File: src/rtl/gin_pkg.sv
// rtl/gin_pkg.sv - shared width defaults and scan-length helper for the input X-bus
//
// Purpose : default parameter values for gin_xbus and its column cells, plus the
//           number of scan edges needed to load every column ID.
// Contents: DATA_WIDTH_DEF, COL_TAG_WIDTH_DEF, NUM_OF_COLS_DEF, scan_len(), SCAN_LEN_DEF
package gin_pkg;

    localparam int DATA_WIDTH_DEF    = 64;
    localparam int COL_TAG_WIDTH_DEF = 4;
    localparam int NUM_OF_COLS_DEF   = 14;

    // One scan edge moves every ID bit by one position, so a full load walks
    // the complete concatenation of all column IDs.
    function automatic int scan_len(input int num_cols, input int tag_width);
        return num_cols * tag_width;
    endfunction

    localparam int SCAN_LEN_DEF = NUM_OF_COLS_DEF * COL_TAG_WIDTH_DEF;

endpackage

File: src/rtl/gin_xbus_if.sv
// rtl/gin_xbus_if.sv - upstream and per-column handshake bundle of the input X-bus
//
// Purpose : groups the upstream word handshake and the per-column delivery
//           handshakes of gin_xbus.
// Signals : data_in/col_tag/enable_in/ready_out - upstream word, tag, valid, ready
//           data_out/enable_out/ready_in         - per-column payload, valid, ready
// Modports: slave  - the bus itself (gin_xbus)
//           master - the surrounding logic (upstream buffer plus PE columns)
interface gin_xbus_if
    import gin_pkg::*;
#(
    parameter int DATA_WIDTH    = DATA_WIDTH_DEF,
    parameter int COL_TAG_WIDTH = COL_TAG_WIDTH_DEF,
    parameter int NUM_OF_COLS   = NUM_OF_COLS_DEF
) ();

    logic [DATA_WIDTH-1:0]    data_in;
    logic [COL_TAG_WIDTH-1:0] col_tag;
    logic                     enable_in;
    logic                     ready_out;
    logic [DATA_WIDTH-1:0]    data_out [NUM_OF_COLS];
    logic [0:NUM_OF_COLS-1]   enable_out;
    logic [0:NUM_OF_COLS-1]   ready_in;

    modport slave (
        input  data_in, col_tag, enable_in, ready_in,
        output ready_out, data_out, enable_out
    );

    modport master (
        output data_in, col_tag, enable_in, ready_in,
        input  ready_out, data_out, enable_out
    );

endinterface

File: src/rtl/gin_xbus_imcc.sv
// rtl/gin_xbus_imcc.sv - one column cell: ID scan register, tag compare, one-entry buffer
//
// Purpose : holds the scan-loaded column ID, flags a tag match, and buffers one
//           word for its column with an independent valid/ready handshake.
// Ports   : i_clk, i_reset            - clock, synchronous active-high reset
//           i_se_id, i_si_id, o_so_id - ID scan enable / in / out (shift right)
//           i_col_tag, i_data_in      - word currently offered on the bus
//           i_accept                  - the bus takes the offered word this edge
//           i_ready_in                - column ready
//           o_match, o_can_accept     - feed the bus-level ready reduction
//           o_enable_out, o_data_out  - column valid and payload
module imcc
    import gin_pkg::*;
#(
    parameter int DATA_WIDTH    = DATA_WIDTH_DEF,
    parameter int COL_TAG_WIDTH = COL_TAG_WIDTH_DEF
) (
    input  logic                     i_clk,
    input  logic                     i_reset,
    input  logic                     i_se_id,
    input  logic                     i_si_id,
    output logic                     o_so_id,
    input  logic [COL_TAG_WIDTH-1:0] i_col_tag,
    input  logic [DATA_WIDTH-1:0]    i_data_in,
    input  logic                     i_accept,
    input  logic                     i_ready_in,
    output logic                     o_match,
    output logic                     o_can_accept,
    output logic                     o_enable_out,
    output logic [DATA_WIDTH-1:0]    o_data_out
);

    logic [COL_TAG_WIDTH-1:0] r_id;
    logic                     r_valid;
    logic [DATA_WIDTH-1:0]    r_buf;

    logic                     w_drain;
    logic                     w_load;

    assign o_so_id      = r_id[0];
    assign o_match      = (r_id == i_col_tag);
    assign o_enable_out = r_valid && !i_se_id;
    assign o_data_out   = r_buf;

    // A held word may be replaced only if it leaves on this same edge; scan
    // mode freezes delivery, so a full slot cannot drain while scanning.
    assign o_can_accept = !r_valid || (i_ready_in && !i_se_id);

    assign w_drain = o_enable_out && i_ready_in;
    assign w_load  = i_accept && o_match;

    always_ff @(posedge i_clk) begin
        if (i_reset) begin
            r_id    <= '0;
            r_valid <= 1'b0;
            r_buf   <= '0;
        end else begin
            // Written as shift-and-insert so a 1-bit ID width also works.
            if (i_se_id) begin
                r_id <= (r_id >> 1) | (COL_TAG_WIDTH'(i_si_id) << (COL_TAG_WIDTH - 1));
            end
            // Reload wins over drain: valid stays set and the new word replaces the old.
            if (w_load) begin
                r_valid <= 1'b1;
                r_buf   <= i_data_in;
            end else if (w_drain) begin
                r_valid <= 1'b0;
            end
        end
    end

endmodule

File: src/rtl/gin_xbus.sv
// rtl/gin_xbus.sv - input-direction X-bus: multicasts tagged words to matching columns
//
// Purpose : accepts one tagged word per upstream handshake and loads it into
//           every column whose scan-loaded ID equals the tag; words with no
//           matching column are consumed and dropped.
// Ports   : link_clk, reset           - clock, synchronous active-high reset
//           bus (gin_xbus_if.slave)   - upstream and per-column handshakes
//           se_id, si_id, so_id       - column ID scan chain (column 0 first)
module gin_xbus
    import gin_pkg::*;
#(
    parameter int DATA_WIDTH    = DATA_WIDTH_DEF,
    parameter int COL_TAG_WIDTH = COL_TAG_WIDTH_DEF,
    parameter int NUM_OF_COLS   = NUM_OF_COLS_DEF
) (
    input  logic       link_clk,
    input  logic       reset,
    gin_xbus_if.slave  bus,
    input  logic       se_id,
    input  logic       si_id,
    output logic       so_id
);

    logic                   w_match      [NUM_OF_COLS];
    logic                   w_can_accept [NUM_OF_COLS];
    logic [NUM_OF_COLS:0]   w_scan;
    logic                   w_ready;
    logic                   w_accept;

    assign w_scan[0] = si_id;
    assign so_id     = w_scan[NUM_OF_COLS];

    // Only columns the current tag targets can stall the bus; enable_in is
    // deliberately kept out of this path so ready never depends on valid.
    always_comb begin
        w_ready = !se_id;
        for (int i = 0; i < NUM_OF_COLS; i++) begin
            if (w_match[i] && !w_can_accept[i]) begin
                w_ready = 1'b0;
            end
        end
    end

    assign bus.ready_out = w_ready;
    assign w_accept      = bus.enable_in && w_ready;

    for (genvar g = 0; g < NUM_OF_COLS; g++) begin : g_col
        imcc #(
            .DATA_WIDTH    (DATA_WIDTH),
            .COL_TAG_WIDTH (COL_TAG_WIDTH)
        ) u_imcc (
            .i_clk        (link_clk),
            .i_reset      (reset),
            .i_se_id      (se_id),
            .i_si_id      (w_scan[g]),
            .o_so_id      (w_scan[g+1]),
            .i_col_tag    (bus.col_tag),
            .i_data_in    (bus.data_in),
            .i_accept     (w_accept),
            .i_ready_in   (bus.ready_in[g]),
            .o_match      (w_match[g]),
            .o_can_accept (w_can_accept[g]),
            .o_enable_out (bus.enable_out[g]),
            .o_data_out   (bus.data_out[g])
        );
    end

endmodule
File: src/flat_wrapper.sv
// flat-port wrapper written by rule: the top's interface ports become plain ports
module gin_xbus_flat import gin_pkg::*;
#(
    parameter int DATA_WIDTH    = DATA_WIDTH_DEF,
    parameter int COL_TAG_WIDTH = COL_TAG_WIDTH_DEF,
    parameter int NUM_OF_COLS   = NUM_OF_COLS_DEF
)
  (link_clk, reset, se_id, si_id, so_id, bus_data_in, bus_col_tag, bus_enable_in, bus_ready_in, bus_ready_out, bus_data_out, bus_enable_out);
  gin_xbus_if #(.DATA_WIDTH(DATA_WIDTH), .COL_TAG_WIDTH(COL_TAG_WIDTH), .NUM_OF_COLS(NUM_OF_COLS)) bus_i ();
  input  logic link_clk;
  input  logic reset;
  input  logic se_id;
  input  logic si_id;
  output logic so_id;
  input wire logic [$bits(bus_i.data_in)-1:0] bus_data_in;
  input wire logic [$bits(bus_i.col_tag)-1:0] bus_col_tag;
  input wire logic [$bits(bus_i.enable_in)-1:0] bus_enable_in;
  input wire logic [$bits(bus_i.ready_in)-1:0] bus_ready_in;
  output wire logic [$bits(bus_i.ready_out)-1:0] bus_ready_out;
  output wire logic [$bits(bus_i.data_out)-1:0] bus_data_out;
  output wire logic [$bits(bus_i.enable_out)-1:0] bus_enable_out;
  assign bus_i.data_in = bus_data_in;
  assign bus_i.col_tag = bus_col_tag;
  assign bus_i.enable_in = bus_enable_in;
  assign bus_i.ready_in = bus_ready_in;
  assign bus_ready_out = bus_i.ready_out;
  assign bus_data_out = {>>{bus_i.data_out}};
  assign bus_enable_out = bus_i.enable_out;
  gin_xbus #(.DATA_WIDTH(DATA_WIDTH), .COL_TAG_WIDTH(COL_TAG_WIDTH), .NUM_OF_COLS(NUM_OF_COLS)) u_core (.link_clk(link_clk), .reset(reset), .bus(bus_i), .se_id(se_id), .si_id(si_id), .so_id(so_id));
endmodule
File: config.mk
export PLATFORM = asap7
export DESIGN_NAME = gin_xbus_flat
export DESIGN_NICKNAME = d
export VERILOG_FILES = /design/src/rtl/gin_pkg.sv /design/src/rtl/gin_xbus_if.sv /design/src/rtl/gin_xbus_imcc.sv /design/src/rtl/gin_xbus.sv /design/src/flat_wrapper.sv
export SDC_FILE = /design/constraint.sdc
export NUM_CORES = 2
export LEC_CHECK = 0
export ABC_AREA = 0
export CAP_MARGIN = 20
export CORE_ASPECT_RATIO = 0.75
export CORE_UTILIZATION = 34
export CORNER = BC
export DETAILED_ROUTE_END_ITERATION = 10
export DONT_BUFFER_PORTS = 1
export PLACE_DENSITY = 0.51
export SETUP_SLACK_MARGIN = 2.0
export SYNTH_ARGS = -nofsm -noshare
export SYNTH_HDL_FRONTEND = slang
export SYNTH_SLANG_ARGS = --single-unit
File: constraint.sdc
# times in ps, capacitances in fF
create_clock -name link_clk -period 310 [get_ports link_clk]
set_input_delay 0 -clock link_clk [delete_from_list [all_inputs] [get_ports link_clk]]
set_output_delay 0 -clock link_clk [all_outputs]
set_load 1 [all_outputs]
File: asap7_excerpts/config.mk
# Excerpt of asap7/config.mk
# The design's config.mk overrides what is set with ?=.
export DONT_USE_CELLS          = *x1p*_ASAP7* *xp*_ASAP7*
export DONT_USE_CELLS          += SDF* ICG*
export PLACE_DENSITY ?= 0.60
export MIN_ROUTING_LAYER       ?= M2
export MIN_CLK_ROUTING_LAYER   ?= M4
export MAX_ROUTING_LAYER       ?= M7
File: asap7_excerpts/tech.lef
# Excerpt of asap7/lef/asap7_tech_1x_201209.lef
LAYER M1
  TYPE ROUTING ;
  DIRECTION VERTICAL ;
  PITCH 0.036 ;
  WIDTH 0.018 ;
END M1
LAYER M2
  TYPE ROUTING ;
  DIRECTION HORIZONTAL ;
  WIDTH 0.018 ;
  PITCH 0.045 0.036 ;
END M2
LAYER M3
  TYPE ROUTING ;
  DIRECTION VERTICAL ;
  PITCH 0.036 ;
  WIDTH 0.018 ;
END M3
LAYER M4
  TYPE ROUTING ;
  DIRECTION HORIZONTAL ;
  PITCH 0.048 ;
  WIDTH 0.024 ;
END M4
LAYER M5
  TYPE ROUTING ;
  DIRECTION VERTICAL ;
  PITCH 0.048 ;
  WIDTH 0.024 ;
END M5
LAYER M6
  TYPE ROUTING ;
  DIRECTION HORIZONTAL ;
  PITCH 0.064 ;
  WIDTH 0.032 ;
END M6
LAYER M7
  TYPE ROUTING ;
  DIRECTION VERTICAL ;
  PITCH 0.064 ;
  WIDTH 0.032 ;
  TYPE ROUTING ;
  DIRECTION VERTICAL ;
END M7
# Excerpt of asap7/lef/asap7sc7p5t_28_R_1x_220121a.lef
SITE asap7sc7p5t
  CLASS CORE ;
  SIZE 0.054 BY 0.270 ;
END asap7sc7p5t
File: asap7_excerpts/setRC.tcl
# Excerpt of asap7/setRC.tcl
# kohm/um and fF/um, for estimates until the routed wires are extracted.
set_layer_rc -layer M2 -resistance 4.62311E-02 -capacitance 1.84542E-01
set_layer_rc -layer M3 -resistance 3.63251E-02 -capacitance 1.53955E-01
set_layer_rc -layer M4 -resistance 2.03083E-02 -capacitance 1.89434E-01
set_layer_rc -layer M5 -resistance 1.93005E-02 -capacitance 1.71593E-01
set_layer_rc -layer M6 -resistance 1.18619E-02 -capacitance 1.76146E-01
set_layer_rc -layer M7 -resistance 1.25311E-02 -capacitance 1.47030E-01
set_wire_rc -signal -resistance 3.23151E-02 -capacitance 1.73323E-01
set_wire_rc -clock -resistance 5.13971E-02 -capacitance 1.44549E-01
File: asap7_excerpts/cells.lib
/* Excerpt of the cell library that the flow read, with its values unchanged. Cells: for some kinds
   of gate, the type with the most instances after synthesis. Some cells of the worst setup path
   after synthesis are included. Some of that path's arcs have their delay table, in full. Of an
   arc's conditions, only those that set its delay on the path are kept. Further tables are
   examples, with their first few index points only. All files have the units and conditions of the
   first. Everything else is left out. */
/* asap7/lib/NLDM/asap7sc7p5t_AO_RVT_FF_nldm_211120.lib.gz */
library (asap7sc7p5t_AO_RVT_FF_nldm_211120) {
  delay_model : table_lookup;
  capacitive_load_unit (1,ff);
  leakage_power_unit : "1pW";
  time_unit : "1ps";
  voltage_unit : "1V";
  input_threshold_pct_fall : 50;
  input_threshold_pct_rise : 50;
  nom_temperature : 0;
  nom_voltage : 0.77;
  output_threshold_pct_fall : 50;
  output_threshold_pct_rise : 50;
  slew_lower_threshold_pct_fall : 10;
  slew_lower_threshold_pct_rise : 10;
  slew_upper_threshold_pct_fall : 90;
  slew_upper_threshold_pct_rise : 90;
  operating_conditions (PVT_0P77V_0C) {
    process : 1;
    temperature : 0;
    voltage : 0.77;
  }
  cell (AO21x1_ASAP7_75t_R) {
    area : 0.08748;
    leakage_power () {
      value : 82.0151;
    }
    pin (Y) {
      direction : output;
      function : "(A1 * A2) + (B)";
    }
    pin (A1) {
      direction : input;
      capacitance : 0.620008;
      rise_capacitance : 0.620008;
      fall_capacitance : 0.611597;
    }
    pin (A2) {
      direction : input;
      capacitance : 0.634173;
      rise_capacitance : 0.634173;
      fall_capacitance : 0.634001;
    }
    pin (B) {
      direction : input;
      capacitance : 0.634463;
      rise_capacitance : 0.626818;
      fall_capacitance : 0.634463;
    }
  }
}
/* asap7/lib/NLDM/asap7sc7p5t_INVBUF_RVT_FF_nldm_220122.lib.gz */
library (asap7sc7p5t_INVBUF_RVT_FF_nldm_211120) {
  cell (BUFx2_ASAP7_75t_R) {
    area : 0.0729;
    leakage_power () {
      value : 86.9786;
    }
    pin (Y) {
      direction : output;
      function : "A";
    }
    pin (A) {
      direction : input;
      capacitance : 0.577042;
      rise_capacitance : 0.577042;
      fall_capacitance : 0.576706;
    }
  }
  cell (INVx1_ASAP7_75t_R) {
    area : 0.04374;
    leakage_power () {
      value : 32.6162;
    }
    pin (Y) {
      direction : output;
      function : "!A";
    }
    pin (A) {
      direction : input;
      capacitance : 0.683716;
      rise_capacitance : 0.683678;
      fall_capacitance : 0.683716;
    }
  }
}
/* asap7/lib/NLDM/asap7sc7p5t_OA_RVT_FF_nldm_211120.lib.gz */
library (asap7sc7p5t_OA_RVT_FF_nldm_211120) {
  lu_table_template (delay_template_7x7_x1) {
    variable_1 : input_net_transition;
    variable_2 : total_output_net_capacitance;
  }
  cell (OA211x2_ASAP7_75t_R) {
    area : 0.11664;
    leakage_power () {
      value : 109.87;
    }
    pin (Y) {
      direction : output;
      function : "(A1 * B * C) + (A2 * B * C)";
      timing () {
        related_pin : "B";
        timing_sense : positive_unate;
        timing_type : combinational;
        when : "(A1 * A2 * C)";
        cell_fall (delay_template_7x7_x1) {
          index_1 ("5, 10, 20, 40, 80, 160, 320");
          index_2 ("1.44, 2.88, 5.76, 11.52, 23.04, 46.08, 92.16");
          values ( \
            "25.5709, 28.4498, 33.0229, 40.6906, 54.6497, 81.6411, 135.344", \
            "27.1545, 30.0301, 34.6137, 42.2793, 56.2518, 83.2508, 136.919", \
            "30.2822, 33.1619, 37.7473, 45.4664, 59.4371, 86.4662, 140.152", \
            "37.2423, 40.0897, 44.6696, 52.339, 66.1468, 93.1346, 146.809", \
            "48.6831, 51.7503, 56.5542, 64.3494, 78.3568, 105.297, 158.872", \
            "65.2794, 68.6959, 73.9071, 82.1731, 96.3258, 123.216, 176.919", \
            "90.0987, 93.9446, 99.7867, 108.586, 123.282, 150.49, 204.032" \
          );
        }
      }
    }
    pin (A1) {
      direction : input;
      capacitance : 0.541166;
      rise_capacitance : 0.536639;
      fall_capacitance : 0.541166;
    }
    pin (A2) {
      direction : input;
      capacitance : 0.570419;
      rise_capacitance : 0.570067;
      fall_capacitance : 0.570419;
    }
    pin (B) {
      direction : input;
      capacitance : 0.437017;
      rise_capacitance : 0.437017;
      fall_capacitance : 0.430291;
    }
    pin (C) {
      direction : input;
      capacitance : 0.447261;
      rise_capacitance : 0.447261;
      fall_capacitance : 0.439142;
    }
  }
}
/* asap7/lib/NLDM/asap7sc7p5t_SIMPLE_RVT_FF_nldm_211120.lib.gz */
library (asap7sc7p5t_SIMPLE_RVT_FF_nldm_250407) {
  lu_table_template (delay_template_7x7) {
    variable_1 : input_net_transition;
    variable_2 : total_output_net_capacitance;
  }
  cell (OR4x1_ASAP7_75t_R) {
    area : 0.10206;
    pin (Y) {
      direction : output;
      function : "(A) + (B) + (C) + (D)";
      timing () {
        related_pin : "D";
        timing_sense : positive_unate;
        timing_type : combinational;
        cell_fall (delay_template_7x7) {
          index_1 ("5, 10, 20, 40, 80, 160, 320");
          index_2 ("0.72, 1.44, 2.88, 5.76, 11.52, 23.04, 46.08");
          values ( \
            "25.4774, 28.3551, 33.0621, 40.9857, 55.1036, 82.0395, 135.341", \
            "26.2724, 29.148, 33.85, 41.7729, 55.8902, 82.8226, 136.125", \
            "27.7786, 30.6621, 35.3639, 43.2724, 57.4055, 84.3501, 137.654", \
            "30.1552, 33.0999, 37.8695, 45.8455, 59.9948, 86.9274, 140.229", \
            "33.5614, 36.5843, 41.473, 49.6212, 63.9987, 91.0379, 144.367", \
            "39.403, 42.5948, 47.7187, 56.1561, 70.6351, 97.8213, 151.307", \
            "50.4451, 53.9127, 59.4377, 68.282, 83.3181, 110.779, 164.325" \
          );
        }
      }
    }
    pin (A) {
      direction : input;
      capacitance : 0.65693;
      rise_capacitance : 0.65693;
      fall_capacitance : 0.65538;
    }
    pin (B) {
      direction : input;
      capacitance : 0.613645;
      rise_capacitance : 0.602144;
      fall_capacitance : 0.613645;
    }
    pin (C) {
      direction : input;
      capacitance : 0.612334;
      rise_capacitance : 0.599666;
      fall_capacitance : 0.612334;
    }
    pin (D) {
      direction : input;
      capacitance : 0.630443;
      rise_capacitance : 0.61667;
      fall_capacitance : 0.630443;
    }
  }
}
/* asap7/lib/NLDM/asap7sc7p5t_SEQ_RVT_FF_nldm_220123.lib */
library (asap7sc7p5t_SEQ_RVT_FF_nldm_220123) {
  power_lut_template (passive_power_template_7x1) {
    variable_1 : input_transition_time;
  }
  cell (DFFHQNx1_ASAP7_75t_R) {
    area : 0.2916;
    leakage_power () {
      value : 150.698;
    }
    pin (QN) {
      direction : output;
      function : "IQN";
    }
    pin (CLK) {
      direction : input;
      capacitance : 0.52201;
      rise_capacitance : 0.517449;
      fall_capacitance : 0.52201;
      internal_power () {
        when : "(!D * !QN)";
        fall_power (passive_power_template_7x1) {
          index_1 ("5, 10");
          values ( \
            "0.729938, 0.724046" \
          );
        }
      }
    }
    pin (D) {
      direction : input;
      capacitance : 0.62135;
      rise_capacitance : 0.62135;
      fall_capacitance : 0.619256;
    }
    ff (IQN,IQNN) {
      clocked_on : "CLK";
      next_state : "!D";
    }
  }
}
After elaboration in Yosys (flattened, before gate mapping)
Cells that the tools add are included.

Output and inout bits: 912. Logic and storage cells: 240. Input port bits: 87. Register bits: 966.

Bitwise logic cells: 14. Muxes and demuxes: 42. Equality and inequality tests: 14. Reduce and logical (&&, ||, !) cells: 128.

Operators with widths (count): logical AND 1 bit (71); == test 4 bit (14); bitwise OR 3 x 4 -> 4 bit (14); two-way mux 1 bit (42); zero test 1 bit (29); nonzero test 2 bit (14); logical OR 1 bit (14).

Depth between registers and ports, before layout
Depth in word-level cells: 22. Depth in mapped cells: 12. Depth with buffers taken out: 6.

By module
Synthesis repeated with hierarchy kept, for this count alone.

Cell total of the unflattened synthesis: 4350. Area total of the unflattened synthesis: 576.289 um^2.

Modules (own cells, without submodules): imcc (area each 41.014 um^2, cells an instance 309, instances 14, seq. area each 20.120 um^2); gin_xbus (area each 2.100 um^2, cells an instance 24, instances 1, seq. area each 0.000 um^2).

Worst setup path before layout
Ideal clock, no wire load.

Path kind: register to register. From: reg u_core.g_col[7].u_imcc.r_id[3]. To: reg u_core.g_col[11].u_imcc.r_buf[35]. Data arrival time: 249.1 ps. Data required time: 299.9 ps. Stages on the path, launching flop included: 10. Slack: 50.8 ps. Path buffers: 3. Library setup time: 10.1 ps. Cells stage by stage: DFFHQNx1 > XNOR2x2 > OR4x1 > OR2x2 > BUFx3 > AND5x1 > BUFx3 > BUFx2 > AO21x1 > OA211x2.

Cells in the longest elaborated chain, start to end: 11.

RTL lines: start: declaration (line gin_xbus_imcc.sv:33) `logic [COL_TAG_WIDTH-1:0] r_id;`; start signal: assignment (line gin_xbus_imcc.sv:60) `r_id <= (r_id >> 1) | (COL_TAG_WIDTH'(i_si_id) << (COL_TAG_WIDTH - 1));`; == test 4 bit (line gin_xbus_imcc.sv:41) `assign o_match = (r_id == i_col_tag);`; logical AND 1 bit (line gin_xbus.sv:38) `if (w_match[i] && !w_can_accept[i]) begin`; two-way mux 1 bit (7 in series) (line gin_xbus.sv:38); logical AND 1 bit (line gin_xbus.sv:45) `assign w_accept = bus.enable_in && w_ready;`; logical AND 1 bit (line gin_xbus_imcc.sv:50) `assign w_load = i_accept && o_match;`; end signal: assignment (line gin_xbus_imcc.sv:65) `r_buf <= i_data_in;`; end: declaration (line gin_xbus_imcc.sv:35) `logic [DATA_WIDTH-1:0] r_buf;`.

No other way between the ends. A chain may end at the register's enable or synchronous reset.

Final worst setup path
From: in se_id. To: reg u_core.g_col[6].u_imcc.r_buf[23].

Cells in the longest elaborated chain, start to end: 21. Elaborated cells between the ends (all ways): 73.

RTL lines: start: declaration (line flat_wrapper.sv:12) `input logic se_id;`; zero test 1 bit * (line gin_xbus_imcc.sv:47, gin_xbus.sv:36); logical AND 1 bit (line gin_xbus_imcc.sv:47) `assign o_can_accept = !r_valid || (i_ready_in && !i_se_id);`; logical OR 1 bit (line gin_xbus_imcc.sv:47); zero test 1 bit (line gin_xbus.sv:38); logical AND 1 bit (line gin_xbus.sv:38); two-way mux 1 bit (13 in series) (line gin_xbus.sv:38); two-way mux 1 bit * (line gin_xbus.sv:38); logical AND 1 bit * (line gin_xbus.sv:45); logical AND 1 bit * (line gin_xbus_imcc.sv:50); end signal: assignment (line gin_xbus_imcc.sv:65); end: declaration (line gin_xbus_imcc.sv:35).

Every way passes the cells marked *; elsewhere a longest branch is shown, timed or not.

Cells and area after synthesis, for the excerpt's cell types
Instances and area: DFFHQNx1 (count 966, area 281.686 um^2); INVx1 (count 928, area 40.591 um^2); AO21x1 (count 910, area 79.607 um^2); OA211x2 (count 823, area 95.995 um^2); BUFx2 (count 384, area 27.994 um^2); OR4x1 (count 5, area 0.510 um^2); other types (21) (count 663, area 68.249 um^2); all cells (count 4679, area 594.631 um^2).

Cell delays on the worst setup path before layout
Ideal clock, no wire load.

Path kind: register to register. Clock arrival at the launching flip-flop: 0.0 ps.

Arc by arc: DFFHQNx1 (pins CLK to QN, edge in and out rise to rise, input slew 0.0 ps, load capacitance 3.23 fF, arc delay 42.1 ps, arrival at the output 42.1 ps); XNOR2x2 (pins A to Y, edge in and out rise to fall, input slew 27.9 ps, load capacitance 0.63 fF, arc delay 28.1 ps, arrival at the output 70.2 ps); OR4x1 (pins D to Y, edge in and out fall to fall, input slew 6.8 ps, load capacitance 1.97 fF, arc delay 30.4 ps, arrival at the output 100.6 ps); OR2x2 (pins A to Y, edge in and out fall to fall, input slew 16.3 ps, load capacitance 2.73 fF, arc delay 21.4 ps, arrival at the output 122.0 ps); BUFx3 (pins A to Y, edge in and out fall to fall, input slew 11.3 ps, load capacitance 8.27 fF, arc delay 20.6 ps, arrival at the output 142.6 ps); AND5x1 (pins C to Y, edge in and out fall to fall, input slew 16.8 ps, load capacitance 2.35 fF, arc delay 23.4 ps, arrival at the output 165.9 ps); BUFx3 (pins A to Y, edge in and out fall to fall, input slew 14.8 ps, load capacitance 6.05 fF, arc delay 19.8 ps, arrival at the output 185.7 ps); BUFx2 (pins A to Y, edge in and out fall to fall, input slew 13.4 ps, load capacitance 6.34 fF, arc delay 22.8 ps, arrival at the output 208.5 ps); AO21x1 (pins A2 to Y, edge in and out fall to fall, input slew 18.7 ps, load capacitance 0.43 fF, arc delay 16.3 ps, arrival at the output 224.8 ps); OA211x2 (pins B to Y, edge in and out fall to fall, input slew 6.1 ps, load capacitance 0.62 fF, arc delay 24.3 ps, arrival at the output 249.1 ps).

Data arrival time: 249.1 ps. Data required time: 299.9 ps. Slack: 50.8 ps.

==> results.md <==
- Post-DP Area: 587 µm²
- Clock skew: 11.8 ps
- Power Density: 15500 nW/µm²
- Leak Pwr: 466 nW
- CTS Root Cell: BUFx16f
- Die area: 1920 µm²
- Switching share of power: 0.241
- Clock Power Share: 0.412
- Area of the multi-input gates: 232 µm²
- Initial core utilization: 0.343
- CP Launch Type: primary input
- Crit path to: u_core.g_col[6].u_imcc.o_data_out[23]
- Worst slack, placed: -3.07 ps
- Final worst path period need: 315 ps
- Max Buffers Root-to-Sink: 3
- N_diodes: 0
- Final wirelength: 22900 µm
- Routed Antenna Nets: 0
- Max cap viols: 0
- Pin count of the biggest net entering global routing: 102
- Syn-to-layout area delta: 9.43%
- RSZ-0062 raised after global routing: no
- Gr ovfl total: 0
- Vias in the first global route: 38000
- # DRC: 0
- DRT M2 WL: 7910 µm
- Final Instance Count excl. Fillers: 5281
- Failing checks: slew limit, setup timing
- Cells after DPL: 4702
- VDD IR max: 9530 µV
- # rows: 133
- Drt first pass iters: 4
- Fin nets: 4999
- Vias: 46800
- Critical Path Start: se_id
- PortBufs: 0
- Cell count after synthesis: 4679
- Chip height: 38.2 µm
- Synthesized area: 595 µm²
- Flop and latch count out of synthesis: 966
- Clock Pin Slew Worst Setup and Hold Paths: 16 ps
- Period utilization: 1.02
- Most common cell after layout, fill and taps aside: DFFHQNx1
- Seq. cell area: 282 µm²
- Placer Congestion: 0.588
- Gr usage total: 0.135
- CTS Sinks: 966
- Endpoints failing setup: 11
- Synth Warn #: 1
- Register area share after synthesis: 0.474
- Commonest non-fill, non-tap cells in the layout: DFFHQNx1 (966), INVx1 (926), AO21x1 (910)
- CTS H-tree depth: 2
- Syn_nets: 4766
- Core area: 1730 µm²
- Final hold vios: 0
- Hold Path Class: in2reg
- Die W: 50.3 µm
- Crit Reg-Reg Endpoint: u_core.g_col[6].u_imcc.o_data_out[23]
- Clock Latency Late Sink: 78 ps
- Reg2Reg Depth: 9
- Net load switching power: 2.43 mW
- Worst path arrival time: 382 ps
- IO Count: 999
- Syn avg cell area: 0.127 µm²
- Fmax: 3180 MHz
- M3 wire len: 10700 µm
- Comb pwr share: 0.103
- Setup CP Type: in2reg
- Max FO, Critical Path: 60
- DR vias/cell: 8.87
- Dpl hpwl: 15700 µm
- Worst Max-Slew Pin Slew: 361 ps
- CTS tree: done
- # fillers: 8137
- CP required: 377 ps
- Share of layout cells above drive strength 1: 0.358
- PnR worst setup slack: -4.90 ps
- CP Capture Type: flop
- FF-to-FF setup slack: -5 ps
- Total CTS buffers: 49
- Post-route design area: 651 µm²
- M4 wire len: 2900 µm
- Library cells used by synthesis: 27
- Worst slew margin: -0.129
- R2R Path Start: u_core.g_col[5].u_imcc.r_id[1]
- Internal power: 7.67 mW
- Flop pwr share: 0.485
- First-pass GRT wire length: 30300 µm
- Setup TNS: -27.7 ps
- Run status: complete, but fails checks
- WL/cell: 4.33 µm
- Max Slew Vio Count: 45
- Initial DRC Count: 1374
[what timing repair did]
action,4_1_cts,5_1_grt
setup buffers,6,15
cloned,0,2
setup endpoints to repair,61,198
hold endpoints to repair,966,0
pin swaps,4,8
gates resized for setup,1,6
hold buffers,470,0
[cell usage after synthesis]
library cell / n / area share
BUFx3: 66 / 0.0097
OA211x2: 823 / 0.16
DFFHQNx1: 966 / 0.47
OA22x2: 1 / 0.00025
XOR2x2: 36 / 0.0097
INVx1: 928 / 0.068
AND4x2: 1 / 0.00020
NAND2x1: 70 / 0.010
BUFx6f: 50 / 0.012
OA33x2: 1 / 0.00025
BUFx4f: 11 / 0.0022
AND4x1: 10 / 0.0017
AOI21x1: 16 / 0.0031
BUFx2: 384 / 0.047
AO21x1: 910 / 0.13
AND3x1: 129 / 0.019
AND5x2: 6 / 0.0029
AND5x1: 8 / 0.0016
BUFx12f: 2 / 0.00088
NOR2x1: 151 / 0.022
AOI22x1: 4 / 0.00098
XNOR2x2: 16 / 0.0043
XNOR2x1: 4 / 0.0012
NOR3x1: 1 / 0.00027
AND2x2: 78 / 0.011
OR2x2: 2 / 0.00029
OR4x1: 5 / 0.00086
[cells by family after synthesis]
kind of cell    Yosys count  synth area share
compound gates         1755             0.300
flops                   966             0.474
buf+inv                1441             0.140
simple gates            461            0.0708
xor+xnor                 56            0.0152
[cell type report]
| type | count | area share |
|---|---|---|
| Inverter | 928 | 0.0624 |
| Sequential cell | 966 | 0.433 |
| Clock inverter | 13 | 0.00307 |
| Timing Repair Buffer | 695 | 0.0932 |
| Clock buffer | 74 | 0.0376 |
| Tap cell | 333 | 0.0149 |
| Multi-Input combinational cell | 2272 | 0.356 |
[critical path: stages]
cell and delay [ps]:
BUFx2 70, INVx2 18, BUFx6f 24, AO21x1 26, OA22x2 19, AND4x2 19, BUFx6f 17, BUFx6f 16
BUFx6f 30, AO21x1 30, OA211x2 25
[power by group through the flow]
| stage | registers [mW] | clock network (mW) | logic, mW |
|---|---|---|---|
| after floorplan | 5.06 | 0 | 0.740 |
| after global placement | 5.06 | 0 | 0.771 |
| after detailed placement | 5.06 | 0 | 0.772 |
| after CTS | 4.91 | 4.16 | 1.03 |
| after global routing | 4.90 | 4.29 | 1.08 |
| final | 4.90 | 4.16 | 1.04 |
[through the flow]
step                       util  hold WS, ps  power, mW
final                     0.376         5.00       10.1
after global routing      0.376         4.26       10.3
after CTS                 0.375      0.00609       10.1
after detailed placement  0.339         10.3       5.84
after global placement    0.339         10.0       5.84
after floorplan               -         9.53       5.80
[worst min path at each step]
stage                           from                                endpoint  slack, ps  cells past startpoint
global placement    bus_ready_in[13]          u_core.g_col[0].u_imcc.r_valid         10                      2
floorplan            bus_ready_in[9]          u_core.g_col[4].u_imcc.r_valid         10                      2
CTS                  bus_data_in[41]  u_core.g_col[12].u_imcc.o_data_out[41]      0.006                      6
detailed placement  bus_ready_in[11]          u_core.g_col[2].u_imcc.r_valid         10                      2
finish                         se_id         u_core.g_col[13].u_imcc.r_id[2]          5                      3
global route                   se_id         u_core.g_col[13].u_imcc.r_id[2]          4                      3
[layer usage]
metal | share of wire | track usage | up-vias
M1 | - | - | 15900
M2 | 0.35 | 0.291 | 26200
M3 | 0.47 | 0.270 | 3770
M4 | 0.13 | 0.0567 | 944
M5 | 0.055 | 0.0417 | 30
M6 | 0.0021 | 0.00245 | 6
M7 | 0.00022 | 0 | -
[sequential cells by signal, summed over array words and instances, names as in the netlist]
name / flops
u_core.g_col.u_imcc.o_data_out: 896
u_core.g_col.u_imcc.r_id: 56
u_core.g_col.u_imcc.r_valid: 14
(Power assumes the default switching activity.)
